--- src/rtl/seg7_tdm_scanner_if.sv ---
// Load handshake and display pin bundle for seg7_tdm_scanner.
// master = user logic / board side, slave = the scanner.
interface seg7_tdm_scanner_if #(
    parameter int DIGITS = 4,
    parameter int DATA_W = 8
);
    logic              load;
    logic [DATA_W-1:0] data_in;
    logic              busy;
    logic              overflow;
    logic [DIGITS-1:0] AN;
    logic [6:0]        seg;
    logic [3:0]        digit_val;

    modport master (
        output load, data_in,
        input  busy, overflow, AN, seg, digit_val
    );

    modport slave (
        input  load, data_in,
        output busy, overflow, AN, seg, digit_val
    );
endinterface

--- src/rtl/seg7_tdm_scanner.sv ---
// TDM seven-segment scanner with sequential double-dabble conversion,
// leading-zero blanking and overflow dash display.
module seg7_tdm_scanner #(
    parameter int DIGITS   = 4,
    parameter int DATA_W   = 8,
    parameter int PRESCALE = 16,
    parameter int BLANK_LZ = 1
) (
    input logic               clk,
    input logic               rst_n,
    seg7_tdm_scanner_if.slave bus
);

    // Decimal digits needed to hold 2^w - 1.
    function automatic int dec_digits(input int w);
        longint v;
        int     n;
        v = (longint'(1) << w) - 1;
        n = 0;
        for (int k = 0; k < 10; k++) begin
            if (v > 0) begin
                v = v / 10;
                n = n + 1;
            end
        end
        return (n < 1) ? 1 : n;
    endfunction

    function automatic logic [6:0] dec7(input logic [3:0] n);
        logic [6:0] p;
        case (n)
            4'd0:    p = 7'b1000000;
            4'd1:    p = 7'b1111001;
            4'd2:    p = 7'b0100100;
            4'd3:    p = 7'b0110000;
            4'd4:    p = 7'b0011001;
            4'd5:    p = 7'b0010010;
            4'd6:    p = 7'b0000010;
            4'd7:    p = 7'b1111000;
            4'd8:    p = 7'b0000000;
            4'd9:    p = 7'b0010000;
            default: p = 7'b1111111;
        endcase
        return p;
    endfunction

    localparam int BCD_N = dec_digits(DATA_W);
    localparam int SCR_N = (BCD_N > DIGITS) ? BCD_N : DIGITS;
    localparam int CW    = $clog2(DATA_W + 1);
    localparam int PW    = (PRESCALE > 1) ? $clog2(PRESCALE) : 1;
    localparam int SW    = (DIGITS > 1) ? $clog2(DIGITS) : 1;

    localparam logic [0:0] IDLE = 1'b0;
    localparam logic [0:0] CONV = 1'b1;

    localparam logic [6:0] DASH = 7'b0111111;
    localparam logic [6:0] OFF  = 7'b1111111;

    logic [0:0]          state;
    logic [DATA_W-1:0]   shreg;
    logic [4*SCR_N-1:0]  scratch;
    logic [CW-1:0]       iter;
    logic [4*DIGITS-1:0] disp;
    logic                ovf;
    logic [PW-1:0]       presc;
    logic [SW-1:0]       slot;
    logic [DIGITS-1:0]   an_q;
    logic [6:0]          seg_q;
    logic [3:0]          dv_q;

    logic [4*SCR_N-1:0]  adj;
    logic [4*SCR_N-1:0]  scr_next;
    logic [DATA_W-1:0]   sh_next;
    logic                ovf_next;

    logic [3:0]          nib;
    logic                lz;
    logic                blank;
    logic [DIGITS-1:0]   an_n;
    logic [6:0]          seg_n;

    // One double-dabble step: add-3 on large nibbles, then shift in the next bit.
    always_comb begin
        adj = scratch;
        for (int i = 0; i < SCR_N; i++) begin
            if (scratch[4*i +: 4] >= 4'd5) begin
                adj[4*i +: 4] = scratch[4*i +: 4] + 4'd3;
            end
        end
        scr_next = (4*SCR_N)'({adj, shreg[DATA_W-1]});
        sh_next  = {shreg[DATA_W-2:0], 1'b0};
        ovf_next = 1'b0;
        for (int i = DIGITS; i < SCR_N; i++) begin
            if (scr_next[4*i +: 4] != 4'd0) begin
                ovf_next = 1'b1;
            end
        end
    end

    // Conversion FSM; the display register only changes on the final step.
    always_ff @(posedge clk) begin
        if (!rst_n) begin
            state   <= IDLE;
            shreg   <= '0;
            scratch <= '0;
            iter    <= '0;
            disp    <= '0;
            ovf     <= 1'b0;
        end else begin
            case (state)
                IDLE: begin
                    if (bus.load) begin
                        shreg   <= bus.data_in;
                        scratch <= '0;
                        iter    <= '0;
                        state   <= CONV;
                    end
                end
                CONV: begin
                    shreg   <= sh_next;
                    scratch <= scr_next;
                    iter    <= iter + CW'(1);
                    if (iter == CW'(DATA_W - 1)) begin
                        disp  <= scr_next[4*DIGITS-1:0];
                        ovf   <= ovf_next;
                        state <= IDLE;
                    end
                end
                default: state <= IDLE;
            endcase
        end
    end

    // Free-running slot timer, independent of conversion.
    always_ff @(posedge clk) begin
        if (!rst_n) begin
            presc <= '0;
            slot  <= '0;
        end else if (presc == PW'(PRESCALE - 1)) begin
            presc <= '0;
            slot  <= (slot == SW'(DIGITS - 1)) ? '0 : slot + SW'(1);
        end else begin
            presc <= presc + PW'(1);
        end
    end

    // Pick the current slot's nibble and decide blank / dash / digit.
    always_comb begin
        nib  = '0;
        lz   = 1'b1;
        an_n = '1;
        for (int i = 0; i < DIGITS; i++) begin
            if (slot == SW'(i)) begin
                nib     = disp[4*i +: 4];
                an_n[i] = 1'b0;
            end
            if (SW'(i) >= slot && disp[4*i +: 4] != 4'd0) begin
                lz = 1'b0;
            end
        end
        blank = (BLANK_LZ != 0) && !ovf && (slot != '0) && lz;
        if (blank) begin
            an_n = '1;
        end
        if (ovf) begin
            seg_n = DASH;
        end else if (blank) begin
            seg_n = OFF;
        end else begin
            seg_n = dec7(nib);
        end
    end

    // Register the pin drive so AN/seg change cleanly one cycle after the slot.
    always_ff @(posedge clk) begin
        if (!rst_n) begin
            an_q  <= '1;
            seg_q <= OFF;
            dv_q  <= '0;
        end else begin
            an_q  <= an_n;
            seg_q <= seg_n;
            dv_q  <= nib;
        end
    end

    assign bus.busy      = (state == CONV);
    assign bus.overflow  = ovf;
    assign bus.AN        = an_q;
    assign bus.seg       = seg_q;
    assign bus.digit_val = dv_q;

endmodule

--- src/flat_wrapper.sv ---
// flat-port wrapper written by rule: the top's interface ports become plain ports
module seg7_tdm_scanner_flat 
#(
    parameter int DIGITS   = 4,
    parameter int DATA_W   = 8,
    parameter int PRESCALE = 16,
    parameter int BLANK_LZ = 1
)
  (clk, rst_n, bus_load, bus_data_in, bus_busy, bus_overflow, bus_AN, bus_seg, bus_digit_val);
  seg7_tdm_scanner_if #(.DIGITS(DIGITS), .DATA_W(DATA_W)) bus_i ();
  input logic clk;
  input logic rst_n;
  input wire logic [$bits(bus_i.load)-1:0] bus_load;
  input wire logic [$bits(bus_i.data_in)-1:0] bus_data_in;
  output wire logic [$bits(bus_i.busy)-1:0] bus_busy;
  output wire logic [$bits(bus_i.overflow)-1:0] bus_overflow;
  output wire logic [$bits(bus_i.AN)-1:0] bus_AN;
  output wire logic [$bits(bus_i.seg)-1:0] bus_seg;
  output wire logic [$bits(bus_i.digit_val)-1:0] bus_digit_val;
  assign bus_i.load = bus_load;
  assign bus_i.data_in = bus_data_in;
  assign bus_busy = bus_i.busy;
  assign bus_overflow = bus_i.overflow;
  assign bus_AN = bus_i.AN;
  assign bus_seg = bus_i.seg;
  assign bus_digit_val = bus_i.digit_val;
  seg7_tdm_scanner #(.DIGITS(DIGITS), .DATA_W(DATA_W), .PRESCALE(PRESCALE), .BLANK_LZ(BLANK_LZ)) u_core (.clk(clk), .rst_n(rst_n), .bus(bus_i));
endmodule
--- config.mk ---
export PLATFORM = asap7
export DESIGN_NAME = seg7_tdm_scanner_flat
export DESIGN_NICKNAME = d
export VERILOG_FILES = /design/src/rtl/seg7_tdm_scanner_if.sv /design/src/rtl/seg7_tdm_scanner.sv /design/src/flat_wrapper.sv
export SDC_FILE = /design/constraint.sdc
export NUM_CORES = 1
export LEC_CHECK = 0
export ABC_AREA = 1
export BUFFER_PORTS_ARGS = -buffer_cell BUFx4_ASAP7_75t_R
export CAP_MARGIN = 20
export CORE_AREA = 1 1 12.1 12.3
export CORNER = BC
export CTS_BUF_LIST = BUFx4_ASAP7_75t_R
export DETAILED_ROUTE_END_ITERATION = 7
export DIE_AREA = 0 0 13.1 13.3
export PLACE_DENSITY_LB_ADDON = 0.2
export SYNTH_ARGS = -nofsm -noshare
export SYNTH_HDL_FRONTEND = slang
export SYNTH_SLANG_ARGS = --single-unit
--- constraint.sdc ---
# times in ps, capacitances in fF
create_clock -name clk -period 470 [get_ports clk]
set_clock_uncertainty 10 [all_clocks]
set_input_delay 117.5 -clock clk [delete_from_list [all_inputs] [get_ports clk]]
set_output_delay 117.5 -clock clk [all_outputs]
set_load 1 [all_outputs]
### Word-level counts from Yosys, hierarchy flattened

Memories as Yosys holds them, arrays and structs flattened. A register that Yosys moved wholly into a read port is not among the register bits.
Cells that the tools add are included.

* memory bits (writable): 0
* bits in latches: 0
* memories kept: 1
* flip-flop bits (word level): 59
* memory bits (read-only): 112

* reduce and logical (&&, ||, !) cells: 13
* bitwise operators: 2
* shift-type cells: 0
* divide/modulo/power cells: 0
* multiplexer cells: 26
* $lt $le $gt $ge: 7
* equality and inequality tests: 6
* add/sub/neg operators: 7
* multipliers: 0

Memory list
* (no name shown): words 16, width 7, rd ports 1, clocked after memory_dff 1, wr ports 0, line seg7_tdm_scanner.sv:31 `case (n)`

Operators by type and width (count)
* $mux W4: 8
* $pmux W16 S2: 1
* $ge A4 B3 Y1 const B: 4
* $mux W16: 1
* $pmux W8 S2: 1
* $reduce_bool A4 Y1: 4
* $add A4 B2 Y4 const B: 3
* $mux W1: 10
* $add A4 B1 Y4 const B: 2
* $mux W8: 1
* $pmux W4 S2: 1
* $eq A2 B2 Y1 const B: 2
* $eq A4 B3 Y1 const B: 1
* $eq A4 B4 Y1 const B: 1
* $ge A1 B2 Y1 const A: 2
* $logic_and A1 B1 Y1: 4
* $reduce_or A2 Y1: 2
* $add A3 B2 Y3 const B: 1
* $mux W3: 1
* $add A2 B1 Y2 const B: 1
* $eq A2 B1 Y1 const B: 1
* $ge A2 B2 Y1 const A: 1
* $logic_not A2 Y1: 1
* $mux W2: 1
* other kinds (5): 6

### Longest topological paths before layout

Gate-level depths: netlist (run 1).

* depth in word-level cells: 8
* mapped depth: 9
* depth with buffers taken out: 8

### Worst setup path before layout (run 1)

No wires, ideal clock.

* path type: in2reg
* from: input port rst_n
* to: register u_core.disp[0]
* stages on the path: 4
* data arrival time: 210.0 ps
* setup slack: 237.5 ps
* library setup time: 12.5 ps
* path buffers: 2
* cell sequence: BUFx2 NAND2x1 BUFx4f OAI22x1

RTL lines
* start: declaration: line flat_wrapper.sv:12 `input logic rst_n;`
* end signal: assignment: line seg7_tdm_scanner.sv:124 `disp <= scr_next[4*DIGITS-1:0];`
* end: declaration: line seg7_tdm_scanner.sv:63 `logic [4*DIGITS-1:0] disp;`

### Worst setup path after layout (run 1)

* from: register u_core.state (netlist: u_core.bus.busy)
* to: output port bus_busy

RTL lines
* start: declaration: line seg7_tdm_scanner.sv:59 `logic [0:0] state;`
* start signal: assignment: line seg7_tdm_scanner.sv:103 `state <= IDLE;`
* start signal: assignment: line seg7_tdm_scanner.sv:116 `state <= CONV;`
* start signal: assignment: line seg7_tdm_scanner.sv:126 `state <= IDLE;`
* end: declaration: line flat_wrapper.sv:15 `output wire logic [$bits(bus_i.busy)-1:0] bus_busy;`

No word-level cell between the ends.

==> results of run 1 <==
-- layout make-up --
cell class,count,share of cell area
Tap cell,82,0.0426
Tie cell,1,0.000778
Timing Repair Buffer,27,0.0488
Clock inverter,5,0.00519
Multi-Input combinational cell,261,0.481
Clock buffer,11,0.0200
Sequential cell,66,0.343
Inverter,74,0.0592
-- per-stage QoR --
| stage | power (mW) | hold WS, ps | worst slack (ps) |
|---|---|---|---|
| global placement | 0.252 | 27.1 | 163 |
| floorplan | 0.246 | 23.4 | 237 |
| detailed placement | 0.253 | 27.1 | 156 |
| CTS | 0.383 | 26.6 | 120 |
| global route | 0.390 | 28.1 | 111 |
| finish | 0.379 | 26.8 | 122 |
-- power by group through the flow --
| stage | clock network [mW] | registers, mW | logic [mW] |
|---|---|---|---|
| 2_1_floorplan | 0 | 0.224 | 0.0216 |
| 3_5_place_dp | 0 | 0.226 | 0.0271 |
| 5_1_grt | 0.143 | 0.218 | 0.0286 |
| 3_3_place_gp | 0 | 0.225 | 0.0270 |
| 4_1_cts | 0.137 | 0.218 | 0.0272 |
| 6_report | 0.134 | 0.218 | 0.0269 |
-- Yosys cell counts (7+ instances only) --
cell	number
AND3x1	15
OAI22x1	7
AND2x2	19
INVx1	70
OAI21x1	25
NAND2x1	57
AO21x1	21
OA21x2	13
XOR2x2	7
BUFx2	10
AO22x1	9
NAND3x1	7
NOR3x1	9
NOR2x1	48
DFFHQNx1	66
AOI21x1	17
-- worst max-delay path: stages, from the launching register on --
cell	delay, ps
DFFHQNx1	81
INVx2	52
BUFx4	38
-- logic make-up after synthesis --
family | Yosys count | share of synthesized area
other | 1 | 0.000855
flip-flops | 66 | 0.376
AND/OR/NAND/NOR | 160 | 0.301
buffers and inverters | 89 | 0.0941
AO/OA/AOI/OAI | 94 | 0.205
XOR/XNOR | 7 | 0.0220
-- layer usage --
metal  vias up  wire [um]  global-route usage
M7           -          0                   0
M6           0          0                   0
M5           0         20              0.0240
M4          21         40              0.0206
M3          79        397               0.120
M2        1709        347               0.141
M1        1354          -                   -
-- worst min path at each step --
stage / from / endpoint / slack [ps] / depth (start not counted)
2_1_floorplan: u_core.shreg[7] / u_core.disp[0] / 23 / 1
3_5_place_dp: u_core.shreg[7] / u_core.disp[0] / 27 / 1
3_3_place_gp: u_core.shreg[7] / u_core.disp[0] / 27 / 1
4_1_cts: u_core.shreg[7] / u_core.disp[0] / 27 / 1
6_report: u_core.shreg[7] / u_core.disp[0] / 27 / 1
5_1_grt: u_core.shreg[7] / u_core.disp[0] / 28 / 1
-- flip-flops by register name (all words and copies together), names as in the netlist --
name	cells
u_core.shreg	8
u_core.presc	4
u_core.bus.busy	1
u_core.iter	4
u_core.bus.seg	7
u_core.slot	2
u_core.scratch	16
u_core.disp	16
u_core.bus.AN	4
u_core.bus.digit_val	4
==> reports/results.txt, run 1 <==
The run gives 0.376 as the portion of the post-synthesis area used by sequential elements. Average wire length per cell after detail routing: 1.53 um. The multi-input gate area in the final layout is 27.0 sq um. Summed over all instances, the cell type with the most area after synthesis is DFFHQNx1. Relative contribution of combinational cells to total power: 0.071. The via count of the first global-routing pass was 3037. The post-synthesis to final-layout area growth is 9.89%. After detailed routing, the number of remaining DRC violations is 0.

Counting the fill cells in the layout gives 638. The number of placed instances, taps included, is 511. The number of nets handed over by synthesis was 428.

Post-route clock period utilization: 0.741. The starting density of the core was 0.417. Clock-pin slew was measured on the worst setup and hold paths at 16 ps. For the final design utilization, the log shows 0.459. The flow ran to the end, and the final reports show no timing, DRC or antenna violations.

After the last flow step, the layout net total stands at 451. The die boundary width was 13.1 um; the max-capacitance violation count was 0. The design internal power is 286 uW. The final count of hold timing violations was 0.

For the global route total overflow, the log shows 0. The tools report the deepest clock path buffer count as 2. For the arrival time of the worst setup path, the log shows 221 ps. Across all register-to-register paths, the minimum setup slack is 156 ps. For this run, the leading register cell type out of synthesis is DFFHQNx1. For the total track usage, the log shows 0.0623. The finished layout holds 527 standard cells, fillers aside. The startpoint type of the worst setup path is a register. The tools report the origin of the critical flop-to-flop path as u_core.bus.busy. The number of hold buffers added after CTS was 0. The logs give 1 for the yosys synthesis warning count and 41 for the number of core rows.

After synthesis, the cell types taking the most area are DFFHQNx1, NAND2x1, NOR2x1, INVx1, OAI21x1. The tools report the startpoint of the worst setup timing path as u_core.bus.busy. Setup violations remaining at the end of the flow were counted as 0. Setup repair after global routing left no endpoint under its margin. TritonCTS built the clock tree.

Using the TritonRoute via totals, the vias-per-cell ratio works out to 6.00. The switching part of the total came out at 0.246. The clock network fraction of design power was 0.354; the buffers inserted during post-CTS setup optimization was 0. Via count: 3163.

Number of clock buffers inserted by TritonCTS: 9. The transition time of the tightest slew-check pin is 161 ps, and the worst-case reg-to-reg path depth is 6. The share of total power in sequential cells is 0.575. Entering global routing, the biggest net connects 30 pins. The floorplan step defined a die boundary enclosing 174 sq um. In this run, the number of DRC markers left after iteration 0 of detailed routing was 62.

The worst path needs 348 ps of the cycle, external delays included. The total detailed-routing wirelength is 806 um, and the switching power is 93.3 uW. The number of antenna diodes came out at 0. In this run the tool buffered the top-level ports with 26 buffer cells. The static leakage is 34.5 nW, and the flip-flop and latch count after synthesis is 66. The congestion estimate from routability-driven global placement came to 0.509. For the maximum level of the CTS H-tree, the log shows 3.

In this run the cell area of the synthesized design comes to 51.1 sq um. Static timing analysis puts the maximum clock frequency at 2870 MHz. For the number of pins exceeding their max-slew limit in the final report, the log shows 0.

In this run the worst setup path terminates at bus_busy. 28 I/O pins were placed. The final cell area excluding filler cells is 56.2 sq um, and the required time of the critical path is 343 ps. In this run the clock root is driven by a BUFx4. In this run the mean area of a mapped cell was 0.123 sq um.

The headroom to the max-slew limit is 0.496, and the top fanout value on the critical path is 23. The proportion of layout cells with a drive suffix above 1 was 0.207. The tools report the post-synthesis instance total as 417.

In this run, post-CTS repair resized a total of 0 instances. The tools report the number of different library cells in the post-synthesis netlist as 27. The commonest non-fill, non-tap cell in the layout was INVx1. The area of the core was 123 sq um. The first global-routing pass estimated 1.39 mm of wire.

For the number of sinks driven by the clock tree, the log shows 66. Combined flip-flop and latch cell area: 19.2 sq um. The total cell area at the placement stage was 54.8 sq um; the insertion delay to the later sink of the worst-skew pair was 46 ps. In the final timing run, aggregate negative setup slack is 0 ps.

The first detailed-routing pass ran for 3 iterations. Async set or reset register ratio after synthesis: 0. In the layout the commonest cells are INVx1, DFFHQNx1, NAND2x1. IR analysis of the VDD net gives a maximum drop of 2460 uV. The die is 13.3 um tall. The endpoint identified for the worst register-to-register timing path is u_core.disp[14].

Detailed placement finished with a half-perimeter wire length of 605 um. Share of the synthesized area in the top cell type: 0.376. Critical path capture point type: an output pin. The areal power density over the cells works out to 6750 mW/mm^2. The number of routed nets with antenna violations was 0. The critical path start-end classification is reg -> out. In this run the worst hold path is classified as reg -> reg.
No activity file was read; power rests on OpenSTA's default activity.
==> run 2: changes to the inputs <==
ABC_AREA = 0   (was 1)
CORE_AREA = 1 1 11.8 12   (was 1 1 12.1 12.3)
DIE_AREA = 0 0 12.8 13   (was 0 0 13.1 13.3)
clock period = 370 ps   (was 470 ps; I/O delays follow)
==> run 2 against run 1 <==
Non-clock buffer count is 3 higher. Via count is 2.8% lower. Sequential share of layout area grew 1.7 points. Clock power increased by 29%. Sequential power grew 28%. Critical path depth is the same. Hold slack better by 2.5 ps. Total power up 29%. Synthesized cell count fell by 11%. Clock-buffer cell count shrank 1. Largest cell class unchanged.
==> reports/results.txt, run 2 <==
TritonCTS built the clock tree. Data on the critical path is required at its endpoint by 268 ps. The final layout contains 401 nets.

Layer with the highest usage after global routing: M2. The tools report the setup total negative slack as 0 ps. The total track usage was 0.0608.

The number of pins exceeding their max-slew limit in the final report was 0. Synthesis inferred 66 register bits. The first TritonRoute pass finished after 3 iterations. Buffers added to address setup during post-CTS repair amount to 0. The global route total overflow was 0. Last weighted congestion value of the routability-driven placer: 0.511.

For hold timing, the worst endpoint is u_core.iter[2]. Summing all multi-input logic gate instances after layout gives 25.7 sq um. The complex-gate fraction of the synthesized area is 0.282. The proportion of layout cells with a drive suffix above 1 is 0.329. Path type of the worst min-delay path: reg -> reg. DFFHQNx1 is the most common cell in the netlist.

The first global-routing pass estimated 1.33 mm of wire. Entering global routing, the biggest net connects 33 pins. The share of the synthesized area in the top cell type was 0.395; the die extent in y was 13 um. The worst hold path startpoint is u_core.iter[2]. Setup repair after global routing left no endpoint under its margin. The detailed-route vias per instance is 6.47, and the post-synthesis adder-cell area fraction is 0.

The async set or reset register ratio after synthesis works out to 0. The origin of the critical flop-to-flop path was u_core.bus.busy. For this run, the leading register cell type out of synthesis is DFFHQNx1.

Among cell families on the critical path, the largest total delay comes from flip-flops. The xor/xnor cell area share of the yosys netlist is 0.0197. The tools report the total detailed-routing wirelength as 784 um. Input and output buffers added on the ports amount to 26.

The worst setup path is captured at an output pin. IR analysis of the VDD net gives a maximum drop of 3420 uV. The run finished with clean final reports.

Setup violations remaining at the end of the flow were counted as 0. The largest registers in the layout are u_core.disp: 16 flops, u_core.scratch: 16 flops, u_core.shreg: 8 flops. For the final count of hold timing violations, the log shows 0. The signal on the critical path passes through INVx1 > BUFx4.

The starting density of the core is 0.420, and the clock transition at the register clock pins on the worst setup and hold paths after CTS is 17 ps. The final design utilization was 0.462. Hold is met by 29.2 ps. The fill cell total of the finished layout was 606; the switching part of the total was 0.257. Dividing the synthesized area by the synthesized cell count gives 0.131 sq um. The run gives 96.7 ps as the smallest setup slack after layout.

The run gives 3 as the maximum level of the CTS H-tree. For flop-to-flop paths, the worst setup slack is 112 ps. The tree is rooted in a BUFx4.

The areal power density over the cells works out to 9140 mW/mm^2. In this run the horizontal extent of the chip is 12.8 um. The relative contribution of combinational cells to total power was 0.076; the detailed-route DRC error count was 0. Portion of the post-synthesis area used by sequential elements: 0.395. Summed over all cells, the static leakage comes to 34.2 nW. Among all stages on the critical path, the largest delay is contributed by DFFHQNx1.

The number of clock buffers inserted by TritonCTS is 9, and the worst hold path cell count is 1. The time the worst path needs with I/O delays and setup is 273 ps, and the transition time of the tightest slew-check pin is 106 ps. The post-route clock period utilization is 0.739.

The library cells used most frequently in the layout, excluding fill and tap cells, are DFFHQNx1, INVx1, BUFx4. The tools report the yosys synthesis warning count as 1. Startpoint of the worst setup timing path: u_core.bus.busy. Timing analysis after detailed placement gives a worst setup slack of 117 ps. 28 I/O pins were placed. After synthesis, the largest family of logic cells by area is compound AO/OA/AOI/OAI gates.

After synthesis, the netlist uses 29 different library cells. Cell accounting for the most synthesized area: DFFHQNx1. The tool flagged a number of max-cap violations equal to 0. The logs give 0.571 for the share of total power in sequential cells and 2986 for the via count of the first global-routing pass. At the worst endpoint, the arrival time is 171 ps. The analysis attributes to net switching a power of 126 uW.

The mapped netlist covers 48.8 sq um. The number of nets in the synthesized netlist is 383. Commonest non-fill, non-tap cell in the layout: DFFHQNx1. Internal power comes to 364 uW. Yosys attributes the largest share of cell area to DFFHQNx1, OA211x2, NAND2x1, AOI211x1, AO21x1. For this block, the via count after detailed routing is 3075.

The later pin in the worst-skew pair is clocked with a latency of 47 ps. The number of sinks driven by the clock tree came out at 66. The post-cts repair resize count is 0, and the post-synthesis instance total is 372. The number of DRC markers in iteration 0 came out at 57.

Total power for the finished layout comes to 490 uW. Along the worst path, the maximum fanout reaches 22. From synthesis to final layout, the design area changed by 9.90%. Area share of and/or/nand/nor cells after synthesis: 0.227. The startpoint type of the worst setup path was a register. The clock network fraction of design power was 0.353; the headroom to the max-slew limit was 0.670. The endpoint identified for the worst register-to-register timing path is u_core.disp[11].

The run gives 40 as the number of core rows. The logs give 19.2 sq um for the combined flip-flop and latch cell area and 0.0246 for the fraction of M4 tracks used by global routing. Measured in cells, the most critical reg-to-reg path has a length of 5.

The M2 usage came out at 0.133. The commonest cells after synthesis are DFFHQNx1, INVx1, NAND2x1. M3 capacity usage during global routing: 0.122. The clock passes through at most 2 buffers. The achievable clock frequency is 3660 MHz, and the average wire length per cell after detail routing is 1.65 um. The number of buffers and inverters on the critical path works out to 2. By startpoint and endpoint, the worst setup path is classified as reg -> out. The total half-perimeter wirelength after legalization and detailed placement is 541 um, and the delay contributed by the slowest stage of the critical path is 81 ps.

The die covers 166 sq um. The number of antenna diodes in the final layout is 0. Buffers inserted to repair hold after CTS numbered 0. The region available for standard cell placement spans 116 sq um. The number of routed nets with antenna violations is 0.
-- run 2: cell count changes after synthesis, sizes merged, moves of 8 or more --
cell    previous run  this run
AO21              21        29
BUF               15        23
AO22               9         1
OR3                0        29
OAI21             25         9
NOR3               9         0
NAND2             58        35
AOI211             0        16
OA211              2        29
AOI21             17         5
NOR2              50        15
INV               74        40
-- run 2: stage by stage --
step	cell area [sq um]	instances
5_1_grt	53.6	475
6_report	53.6	475
3_3_place_gp	52.1	459
2_1_floorplan	48.8	372
4_1_cts	53.6	475
3_5_place_dp	52.1	459
-- run 2: routing by layer --
layer,wire [um],vias to the layer above
M7,0,-
M6,0,0
M5,16,0
M4,46,17
M3,384,98
M2,336,1649
M1,-,1311
-- run 2: worst register-to-register path: stages (launching register included) --
cell and delay, ps:
DFFHQNx1 81, OR5x1 28, BUFx3 31, INVx1 40, OA211x2 45, AOI211x1 10
-- run 2: worst max path at each step --
stage	to	slack (ps)	depth (start not counted)
2_1_floorplan	bus_busy	150	4
3_3_place_gp	u_core.disp[11]	121	5
3_5_place_dp	u_core.disp[11]	117	5
4_1_cts	bus_busy	93	2
5_1_grt	bus_busy	87	2
6_report	bus_busy	97	2
-- run 2: cell families (layout without fill, tap and decap cells) --
group / Yosys count / count (layout)
other cells: 1 / 1
simple gates: 125 / 125
xor+xnor: 6 / 6
compound gates: 111 / 111
flops: 66 / 66
buf+inv: 63 / 86
-- run 2: area by class of cell --
cell class	instances	share of cell area
Multi-Input combinational cell	242	0.481
Sequential cell	66	0.359
Timing Repair Buffer	30	0.0561
Tap cell	80	0.0435
Inverter	40	0.0329
Clock buffer	10	0.0190
Clock inverter	6	0.00789
Tie cell	1	0.000816
-- run 2: power groups by stage --
stage / sequential [mW] / clock (mW) / combinational, mW
detailed placement: 0.289 / 0 / 0.0375
global placement: 0.289 / 0 / 0.0374
finish: 0.280 / 0.173 / 0.0372
floorplan: 0.287 / 0 / 0.0310
CTS: 0.280 / 0.177 / 0.0376
global route: 0.280 / 0.185 / 0.0392
==> run 3: changes to the inputs <==
ABC_AREA = 1   (was 0)
CORE_AREA = 1 1 12.1 12.3   (was 1 1 11.8 12)
DIE_AREA = 0 0 13.1 13.3   (was 0 0 12.8 13)
clock period = 237 ps   (was 370 ps; I/O delays follow)
==> run 3 against run 2 <==
Die area grew 4.7%. Sequential share of layout area down 2.4 points. Via count up 2.1%. Routed wire length up 4.0%. Final cell count grew 13%. Clock-buffer cell count unchanged. Critical path depth is 1 higher. Hold slack got worse by 3.3 ps. Worst setup slack got worse by 79 ps. Critical endpoint unchanged. Largest power group unchanged. Highest routed layer unchanged.
==> reports/results.txt, run 3 (synthesis gave the netlist of run 1 again) <==
The run finished with clean final reports. The run gives 150 ps as the arrival time of the worst setup path. The setup path with the least slack is of type reg -> out.

For the via count of the first global-routing pass, the log shows 3099. The run gives 194 uW as the switching power. After detailed placement, the total cell area comes to 56.0 sq um. The tools report the detailed-route DRC error count as 0. At the pin with the least slew margin, the transition time is 66.6 ps. For the insertion delay to the later sink of the worst-skew pair, the log shows 46 ps. STA classifies the critical path startpoint as a register. Max-cap violations in this run came to 0.

The starting density of the core came out at 0.417. The worst-case setup slack after placement is 26.8 ps. Commonest non-fill, non-tap cell in the layout: INVx1. In this run, the number of DRC markers left after iteration 0 of detailed routing was 52. The switching part of the total was 0.256; the maximum level of the CTS H-tree was 3. The worst voltage drop across the vdd grid was 6300 uV; the final count of hold timing violations was 0. On the final layout, the worst hold slack is 25.9 ps.

Static timing analysis puts the maximum clock frequency at 4570 MHz. The tightest min-delay check is of the reg -> reg type. The global route total overflow is 0, and the global-route wire length before repair is 1.38 mm. The required time of the critical path came out at 168 ps. The proportion of layout cells with a drive suffix above 1 is 0.226. The run gives 9 as the number of clock buffers inserted by TritonCTS. The cell sitting at the root of the clock tree is a BUFx4. Summed over all cells, the static leakage comes to 36.1 nW. The logs give 637 for the fill cell total of the finished layout and 57.4 sq um for the final cell area excluding filler cells.

The run gives 0.355 as the clock network fraction of design power. The pin count of the biggest net entering global routing is 19, and the count of buffers inserted at the top-level ports is 26. Summing over every cut layer, the via total after detailed routing is 3140. In this run the vertical extent of the chip is 13.3 um. After detailed routing, the number of vias per cell comes to 5.84. The total track usage was 0.0623; the number of routed nets with antenna violations was 0.

The tools report the design internal power as 565 uW. The average wire length per cell after detail routing is 1.51 um, and the total I/O pin count is 28. The sum of M4 wire segment lengths after detailed routing is 46 um. The HPWL after detailed placement is 630 um.

For this design the ratio of total power to cell area is 13200 mW/mm^2. The tools report the hold buffer count at cts as 0. Setup slack on the critical path of the routed design comes to 18.2 ps.

Post-CTS timing repair inserted 0 buffers for setup. The logs give 0.566 for the share of total power in sequential cells and 123 sq um for the area of the core. In this run, post-CTS repair resized a total of 0 instances. The last weighted congestion value of the routability-driven placer was 0.538. After layout, the minimum clock period comes to 219 ps. Clock-pin slew was measured on the worst setup and hold paths at 17 ps. The post-route clock period utilization was 0.923; the number of pins exceeding their max-slew limit in the final report was 0. Detailed-routing iteration count for the pre-antenna-repair pass: 3. Setup violations remaining at the end of the flow were counted as 0. The library cells used most frequently in the layout, excluding fill and tap cells, are INVx1, DFFHQNx1, NAND2x1.

Counting along the longest clock path gives a buffer depth of 2. After detailed routing, the wire length on M2 is 350 um. Setup repair after global routing left no endpoint under its margin.

TritonCTS built the clock tree. The number of core rows was 41; the headroom to the max-slew limit was 0.792. The layout net count is 462. The relative contribution of combinational cells to total power is 0.079, and the top fanout value on the critical path is 9.

The critical path capture point type was an output pin. The largest registers in the layout are u_core.disp: 16 flops, u_core.scratch: 16 flops, u_core.shreg: 8 flops. The worst register-to-register path has a setup slack of 22 ps. Wires add up to 815 um. The setup total negative slack is 0 ps, and the total M3 wirelength after detailed routing is 394 um. 0 antenna diodes ended up in the layout. The tools report the overall die area as 174 sq um. In this run the horizontal extent of the chip is 13.1 um. The run gives 66 as the number of sinks driven by the clock tree.

Compared with the post-synthesis result, the final layout area differs by 12.3%.
[run 3: cell count changes in the layout (fill, tap and decap cells not counted), moves of 9 or more]
cell	change
NAND2x1	+22
NOR3x1	+9
AOI21x1	+12
INVx1	+31
OR3x1	-29
OAI21x1	+16
AOI211x1	-16
NOR2x1	+33
OA211x2	-27
[run 3: final cells by class]
| type | count | area (sq um) | area share |
|---|---|---|---|
| timing repair buffer | 38 | 3.94 | 0.0686 |
| tap | 82 | 2.39 | 0.0416 |
| sequential | 66 | 19.2 | 0.335 |
| inverter | 74 | 3.32 | 0.0579 |
| tie | 1 | 0.0437 | 0.000762 |
| clock inverter | 6 | 0.423 | 0.00736 |
| multi-input combinational | 261 | 27.0 | 0.471 |
| clock buffer | 10 | 1.02 | 0.0178 |
[run 3: final timing paths]
path	startpoint	to	depth (start not counted)
max	u_core.bus.busy	bus_busy	3
min	u_core.shreg[7]	u_core.disp[0]	1
max reg2reg	u_core.slot[1]	u_core.bus.seg[1]	9
min reg2reg	u_core.shreg[7]	u_core.disp[0]	1
[run 3: metrics by stage]
step	instances	util	power, mW
global route	538	0.469	0.782
floorplan	417	-	0.488
CTS	538	0.469	0.766
finish	538	0.469	0.760
detailed placement	522	0.457	0.506
global placement	522	0.457	0.506
[run 3: worst max-delay path, stage by stage (launching register included)]
cell and delay, ps:
DFFHQNx1 43, INVx2 16, BUFx3 22, BUFx4 20
[run 3: layer usage]
metal,up-vias,track usage,share of wire
M1,1376,-,-
M2,1669,0.138,0.43
M3,73,0.121,0.48
M4,22,0.0213,0.056
M5,0,0.0266,0.029
M6,0,0,0
M7,-,0,0
[run 3: power by group through the flow]
stage | clock network [mW] | registers [mW] | logic [mW]
6_report | 0.270 | 0.430 | 0.0602
3_3_place_gp | 0 | 0.445 | 0.0608
3_5_place_dp | 0 | 0.445 | 0.0609
5_1_grt | 0.288 | 0.430 | 0.0639
4_1_cts | 0.275 | 0.430 | 0.0611
2_1_floorplan | 0 | 0.445 | 0.0428
